### src/rtl/clk_divider.sv
// Programmable integer clock divider: registered glitch-free clk_out, tick strobe on each
// rising edge, and ratio/enable changes applied only at period boundaries.
module clk_divider #(
  parameter int CNT_W   = 8,
  parameter int DEF_DIV = 4
) (
  input  logic             clk,
  input  logic             rst_n,
  input  logic             en,
  input  logic [CNT_W-1:0] div_val,
  input  logic             div_load,
  output logic             div_ack,
  output logic             div_err,
  output logic             clk_out,
  output logic             tick,
  output logic             running
);

  localparam logic [CNT_W-1:0] DEF_N = CNT_W'(DEF_DIV);
  localparam logic [CNT_W-1:0] ONE   = CNT_W'(1);
  localparam logic [CNT_W-1:0] TWO   = CNT_W'(2);

  typedef enum logic {
    ST_PARKED,
    ST_RUN
  } state_t;

  state_t           state, state_nxt;
  logic [CNT_W-1:0] cnt, cnt_nxt;
  logic [CNT_W-1:0] n_act, n_act_nxt;
  logic [CNT_W-1:0] pending, pending_nxt;
  logic             pending_vld, pending_vld_nxt;
  logic             clk_out_nxt, tick_nxt, ack_nxt, err_nxt;
  logic             load_ok, last_cnt, apply;
  logic [CNT_W-1:0] n_new, h_new;

  // NOTE: every always_comb output gets a default first so no path leaves it unassigned (no latch).
  always_comb begin
    load_ok   = div_load && (div_val >= TWO);
    last_cnt  = (cnt == n_act - ONE);
    // A pending ratio is applied either immediately while parked or at the boundary edge.
    apply     = pending_vld && ((state == ST_PARKED) || last_cnt);
    n_new     = apply ? pending : n_act;
    h_new     = n_new - (n_new >> 1);

    state_nxt       = state;
    cnt_nxt         = cnt;
    n_act_nxt       = n_new;
    pending_nxt     = load_ok ? div_val : pending;
    pending_vld_nxt = load_ok || (pending_vld && !apply);
    tick_nxt        = 1'b0;
    ack_nxt         = apply;
    err_nxt         = div_load && (div_val < TWO);

    unique case (state)
      ST_PARKED: begin
        if (en) begin
          state_nxt = ST_RUN;
          cnt_nxt   = '0;
          tick_nxt  = 1'b1;
        end else begin
          cnt_nxt = n_new - ONE;
        end
      end
      ST_RUN: begin
        if (!last_cnt) begin
          cnt_nxt = cnt + ONE;
        end else if (en) begin
          cnt_nxt  = '0;
          tick_nxt = 1'b1;
        end else begin
          state_nxt = ST_PARKED;
          cnt_nxt   = n_new - ONE;
        end
      end
      default: begin
        state_nxt = ST_PARKED;
        cnt_nxt   = n_new - ONE;
      end
    endcase

    clk_out_nxt = (state_nxt == ST_RUN) && (cnt_nxt < h_new);
  end

  // NOTE: sequential state uses non-blocking assignments so all flops update from pre-edge values.
  // NOTE: rst_n is expected to be released synchronously upstream; here it only asserts asynchronously.
  always_ff @(posedge clk or negedge rst_n) begin
    if (!rst_n) begin
      state       <= ST_PARKED;
      cnt         <= DEF_N - ONE;
      n_act       <= DEF_N;
      pending     <= DEF_N;
      pending_vld <= 1'b0;
      clk_out     <= 1'b0;
      tick        <= 1'b0;
      div_ack     <= 1'b0;
      div_err     <= 1'b0;
    end else begin
      state       <= state_nxt;
      cnt         <= cnt_nxt;
      n_act       <= n_act_nxt;
      pending     <= pending_nxt;
      pending_vld <= pending_vld_nxt;
      clk_out     <= clk_out_nxt;
      tick        <= tick_nxt;
      div_ack     <= ack_nxt;
      div_err     <= err_nxt;
    end
  end

  assign running = (state == ST_RUN);

endmodule

### config.mk
export PLATFORM = ihp-sg13g2
export DESIGN_NAME = clk_divider
export DESIGN_NICKNAME = d
export VERILOG_FILES = /design/src/rtl/clk_divider.sv
export SDC_FILE = /design/constraint.sdc
export NUM_CORES = 1
export LEC_CHECK = 0
export BUFFER_PORTS_ARGS = -buffer_cell sg13g2_buf_2
export CELL_PAD_IN_SITES_DETAIL_PLACEMENT = 1
export CELL_PAD_IN_SITES_GLOBAL_PLACEMENT = 2
export CORE_AREA = 20 20 126 129
export CTS_BUF_LIST = sg13g2_buf_8
export CTS_CLUSTER_DIAMETER = 100
export DETAILED_ROUTE_END_ITERATION = 16
export DIE_AREA = 0 0 146 149
export GPL_TIMING_DRIVEN = 0
export PLACE_DENSITY_LB_ADDON = 0.05
export SETUP_SLACK_MARGIN = 0.15
export SLEW_MARGIN = 25
export SYNTH_ARGS = -nofsm -noshare
export SYNTH_HDL_FRONTEND = slang
export SYNTH_SLANG_ARGS = --single-unit
### constraint.sdc
create_clock -name clk -period 2 [get_ports clk]
set_input_delay 0.5 -clock clk [delete_from_list [all_inputs] [get_ports clk]]
set_output_delay 0.5 -clock clk [all_outputs]
set_load 0.005 [all_outputs]
Word level (Yosys, flattened, before mapping)
Cells that the tools add are included.

operators by class
  add/sub/neg operators = 4
  $lt $le $gt $ge = 3
  equality and inequality tests = 1
  mux-type cells = 9
  bitwise gates (word level) = 1
  reduce and logical (&&, ||, !) cells = 8

operator list
  operator                                             count
  two-way mux 8 bit                                    3
  case mux 8 bit (2 select lines)                      1
  subtractor 8 x 1 -> 8 bit, second input constant     2
  adder 8 x 1 -> 8 bit, second input constant          1
  equality test 8 bit                                  1
  >= comparator 8 x 2 -> 1 bit, second input constant  1
  < comparator 8 x 2 -> 1 bit, second input constant   1
  < comparator 8 bit                                   1
  subtractor 8 x 7 -> 8 bit                            1
  logical AND 1 bit                                    5
  case mux 1 bit (2 select lines)                      2
  two-way mux 1 bit                                    3
  logical OR 1 bit                                     2
  zero test 1 bit                                      1
  inverter 1 bit                                       1

storage, ports and cells
  bits in registers = 30
  output and inout bits = 5
  logic and storage cells = 35

Longest topological paths before layout
  depth in word-level cells = 11
  gate-level depth with buffers = 16

Worst setup path before layout
OpenSTA, ideal clock, no wires.

  path type = reg2reg
  from = register n_act[1]
  to = register clk_out
  library setup time = 123 ps
  data arrival time = 2045 ps
  data required time = 1877 ps
  setup slack = -168 ps
  stages on the path, launching flop included = 15
  period minus slack after synthesis = 2168 ps
  path through = dfrbpq_1 > or2_2 > nor4_2 > a221oi_1 > o21ai_1 > nand3_1 > buf_4 > a22oi_1 > inv_4 > nor4_2 > mux2_1 > nor3_1 > nor3_1 > or4_1 > a21oi_1

on the way
  longest elaborated chain between the ends = 11

ends and longest elaborated chain
  element                          RTL line  RTL
  from (decl)                      30        logic [CNT_W-1:0] n_act, n_act_nxt;
  from (signal assigned)           101       n_act <= n_act_nxt;
  subtractor 8 x 1 -> 8 bit (*)    40        last_cnt = (cnt == n_act - ONE);
  equality test 8 bit (*)          40
  logical OR 1 bit (*)             42        apply = pending_vld && ((state == ST_PARKED) || last_cnt);
  logical AND 1 bit (*)            42
  two-way mux 8 bit (*)            43        n_new = apply ? pending : n_act;
  named net n_act_nxt[3]           30
  subtractor 8 x 1 -> 8 bit        -
  two-way mux 8 bit                57, 68
  two-way mux 8 bit                66        if (!last_cnt) begin
  case mux 8 bit (2 select lines)  55        unique case (state)
  < comparator 8 bit (*)           82        clk_out_nxt = (state_nxt == ST_RUN) && (cnt_nxt < h_new);
  logical AND 1 bit (*)            82
  named net clk_out_nxt            33        logic clk_out_nxt, tick_nxt, ack_nxt, err_nxt;
  to (signal assigned)             104       clk_out <= clk_out_nxt;
  to (decl)                        14        output logic clk_out,

Mark *: on every way through the listed nets, which the timed path passes. The rest lies on a longest branch.
A chain may end at the register's enable or synchronous reset.

Final worst setup path
  from = register cnt[5]
  to = register clk_out

on the way
  longest elaborated chain between the ends = 10

ends and longest elaborated chain
  element                          RTL line  RTL
  from (decl)                      29        logic [CNT_W-1:0] cnt, cnt_nxt;
  from (signal assigned)           90        cnt <= DEF_N - ONE;
  from (signal assigned)           100       cnt <= cnt_nxt;
  equality test 8 bit              40
  logical OR 1 bit                 42
  logical AND 1 bit                42
  two-way mux 8 bit                43
  subtractor 8 x 1 -> 8 bit        -
  two-way mux 8 bit                57, 68
  two-way mux 8 bit                66
  case mux 8 bit (2 select lines)  55
  < comparator 8 bit               82
  logical AND 1 bit (*)            82
  named net clk_out_nxt            33

Marked as above.

==> key figures <==
Global routing
  • Pin count of the biggest net entering global routing: 9
  • First-pass GRT wire length: 15.6 mm
  • Vias in the first global route: 2360
  • Total GRT Usage: roughly 6.5%
  • Initial antenna violation count: 0
  • Total grt overflow: 0

Pwr
  • Seq pwr share: 35.7%
  • Int Power: 2180 uW
  • Clock share of power: between 10% and 20%
  • Sw power: 1220 uW
  • Share of power burned in combinational logic: 48.5%
  • Static Leak: 0.374 uW
  • P per Cell Area: ~670 nW/um^2
  • Sw frac: 35.9%
  • Max IR drop VDD: between 6000 and 7000 uV

Die
  • Core Area: 11200 um^2
  • Tapcells: 0
  • Die Y: 149 um
  • Full die area: 21800 um^2
  • Initial Utilization: 34.9%
  • I/O Pins: 17
  • Rows: 28
  • DIE WIDTH: 146 um

STA
  • Final setup vio count: 3
  • Minimum clock period: 2.29 ns
  • Clock Skew: 0.00257 ns
  • Fmax achieved: 0.438 GHz
  • Final period util: 114%
  • Setup WS post-layout: -0.285 ns
  • RSZ-0062 raised after global routing: yes
  • Slew HR: 85.5%
  • Max-fanout violation count: 0
  • Fin. max-slew vios: 0
  • Final count of hold timing violations: 0
  • Worst-Margin Slew: 0.364 ns

Yosys
  • Syn nets: 285
  • Prevailing post-synth register cell: dfrbpq_1
  • Synth Register Bits: 30
  • Post-Synthesis Cells: around 270
  • Synth area leaders: dfrbpq_1 (38%), mux2_1 (7.0%), o21ai_1 (5.4%)
  • Yosys cell types: 34
  • Synthesized area: 3900 um^2
  • Synth top area share: a little under two fifths
  • Largest area contributor in the netlist: dfrbpq_1
  • Ys Warns: 1
  • Sequential cell area fraction in the yosys report: 37.7%
  • Syn avg cell area: between 10 and 15 um^2

Run status
  • Failing checks: setup timing
  • Status: complete, but fails checks

Layout
  • Most frequent cells in the layout: buf_1 (56), inv_1 (25), nand2_1 (25), buf_2 (25), o21ai_1 (23)
  • Fin util: a little under half
  • Post-route cell area: 5100 um^2
  • Share of layout cells above drive strength 1: 22.8%
  • # nets final: 379
  • Ant diodes: 0
  • Most common cell after layout, fill and taps aside: buf_1
  • Area Growth Syn to Fin: 30.9%

Clock tree
  • Num Clock Sinks: 30
  • Clk Latency, worst-skew pair: 0.17 ns
  • CTS tree: done
  • Root Buffer: buf_8
  • Clock slew at reported path FFs: approximately 0.03 ns
  • Max clock buf depth: 2
  • CTS hold repair buffers: 0
  • CTS Buf Count: 9
  • H-tree depth: 3

Routing
  • Post-DR wirelength/cell: 27.8 um
  • DRT Pass-1 Iters: 4
  • DRT iter0 DRCs: 144
  • Vias after detailed routing: 2313
  • DRC: 0
  • ANT nets after route: 0
  • Vias/cell: 6.22
  • Total Wirelength: 10.3 mm

Worst setup path
  • Crit path launch type: register
  • Crit-path max FO: 6
  • Origin of the critical flop-to-flop path: cnt[5]
  • WP data required: 2.05 ns
  • Critical Path Sink Type: register
  • Worst EP arrival: 2.34 ns
  • CP Class: reg -> reg
  • Flop2flop setup slack: -0.29 ns
  • Critical R2R Capture: clk_out
  • Worst r2r path cells: 17

Min path
  • Min-delay src: pending[6]
  • Hold path endpoint: pending[6]
  • Worst hold path type: reg -> reg
  • Worst Hold Depth: 2

Placed design
  • GP Congestion: 0.501
  • Placed cell areas: 4150 um^2
  • Port bufs: 16
  • DPL Wire Length: roughly 7.1 mm

Flow run
  • Maxcap violations: 0
==> cell type report <==
cell class / count / area (um^2)
Timing Repair Buffer: 83 / 777
Inverter: 24 / 152
Fill cell: 819 / 6080
Sequential cell: 30 / 1490
Clock inverter: 7 / 38.1
Clock buffer: 9 / 212
Buffer: 8 / 118
Multi-Input combinational cell: 211 / 2310
==> worst max path at each step <==
stage | start | endpoint | cells after the start
after floorplan | n_act[1] | clk_out | 14
after global placement | n_act[1] | clk_out | 14
after detailed placement | n_act[2] | clk_out | 17
after CTS | n_act[0] | clk_out | 14
after global routing | n_act[3] | clk_out | 18
final | cnt[5] | clk_out | 17
==> layer usage <==
layer | vias to the layer above | wire length, um | global-route usage, %
Metal1 | 1176 | - | -
Metal2 | 1085 | 5610 | 16.7
Metal4 | 2 | 272 | 0.174
Metal3 | 50 | 4440 | 10.0
Metal5 | - | 4 | 0
==> power by group through the flow <==
stage          Clock, uW  Combinational [uW]  Sequential, uW
6_report             538                1650            1210
5_1_grt              581                1780            1230
4_1_cts              555                1430            1210
3_5_place_dp           0                1210            1230
3_3_place_gp           0                1210            1230
2_1_floorplan          0                 936            1170
==> synth_stat cells (all sizes together) (6+ instances only) <==
| cell | count |
|---|---|
| nand4 | 6 |
| xor2 | 8 |
| nand3 | 6 |
| nor3 | 16 |
| buf | 8 |
| o21ai | 23 |
| mux2 | 15 |
| a221oi | 7 |
| nor4 | 7 |
| nor2b | 9 |
| a21oi | 16 |
| and2 | 14 |
| nor2 | 23 |
| inv | 24 |
| nand2 | 27 |
| a22oi | 9 |
| dfrbpq | 30 |
==> timing repair <==
item	CTS	global route
endpoints found under the setup margin	17	7
pin swaps	24	32
gates resized for setup	28	20
setup buffers	34	23
==> cell families (layout without fill, tap and decap cells) <==
logic type             count (synthesis)  after routing  share of synthesized area, %
AO/OA/AOI/OAI                         58             58                          15.3
XOR/XNOR                              13             13                          4.84
buffers and inverters                 32            131                          5.54
multiplexers                          15             15                          6.99
AND/OR/NAND/NOR                      125            125                          29.6
flip-flops                            30             30                          37.7
==> sequential cells by signal (all words and copies together), names as in the netlist <==
| signal | cells |
|---|---|
| clk_out | 1 |
| cnt | 8 |
| div_ack | 1 |
| div_err | 1 |
| n_act | 8 |
| pending | 8 |
| pending_vld | 1 |
| running | 1 |
| tick | 1 |
==> per-stage QoR <==
stage / worst slack, ns / cells / hold slack, ns / total power [uW] / setup TNS [ns]
2_1_floorplan: -0.0267 / 273 / 0.277 / 2110 / -0.0267
3_3_place_gp: -0.723 / 289 / 0.304 / 2440 / -1.33
3_5_place_dp: -0.916 / 299 / 0.306 / 2430 / -2.64
4_1_cts: -0.293 / 349 / 0.313 / 3190 / -0.323
5_1_grt: -0.379 / 372 / 0.333 / 3590 / -0.840
6_report: -0.285 / 372 / 0.307 / 3400 / -0.393
==> worst max-delay path, cell delays in order, from the launching register on <==
cell	delay, ns
dfrbpq_2	0.21
xor2_1	0.17
nand4_1	0.15
and2_1	0.11
a22oi_1	0.15
nand3_1	0.12
buf_4	0.11
a22oi_1	0.09
buf_2	0.12
buf_1	0.08
a221oi_1	0.08
buf_2	0.12
buf_1	0.08
nor4_2	0.09
o21ai_1	0.10
a221oi_1	0.19
o21ai_1	0.12
a21oi_1	0.07
(Power assumes the default switching activity.)
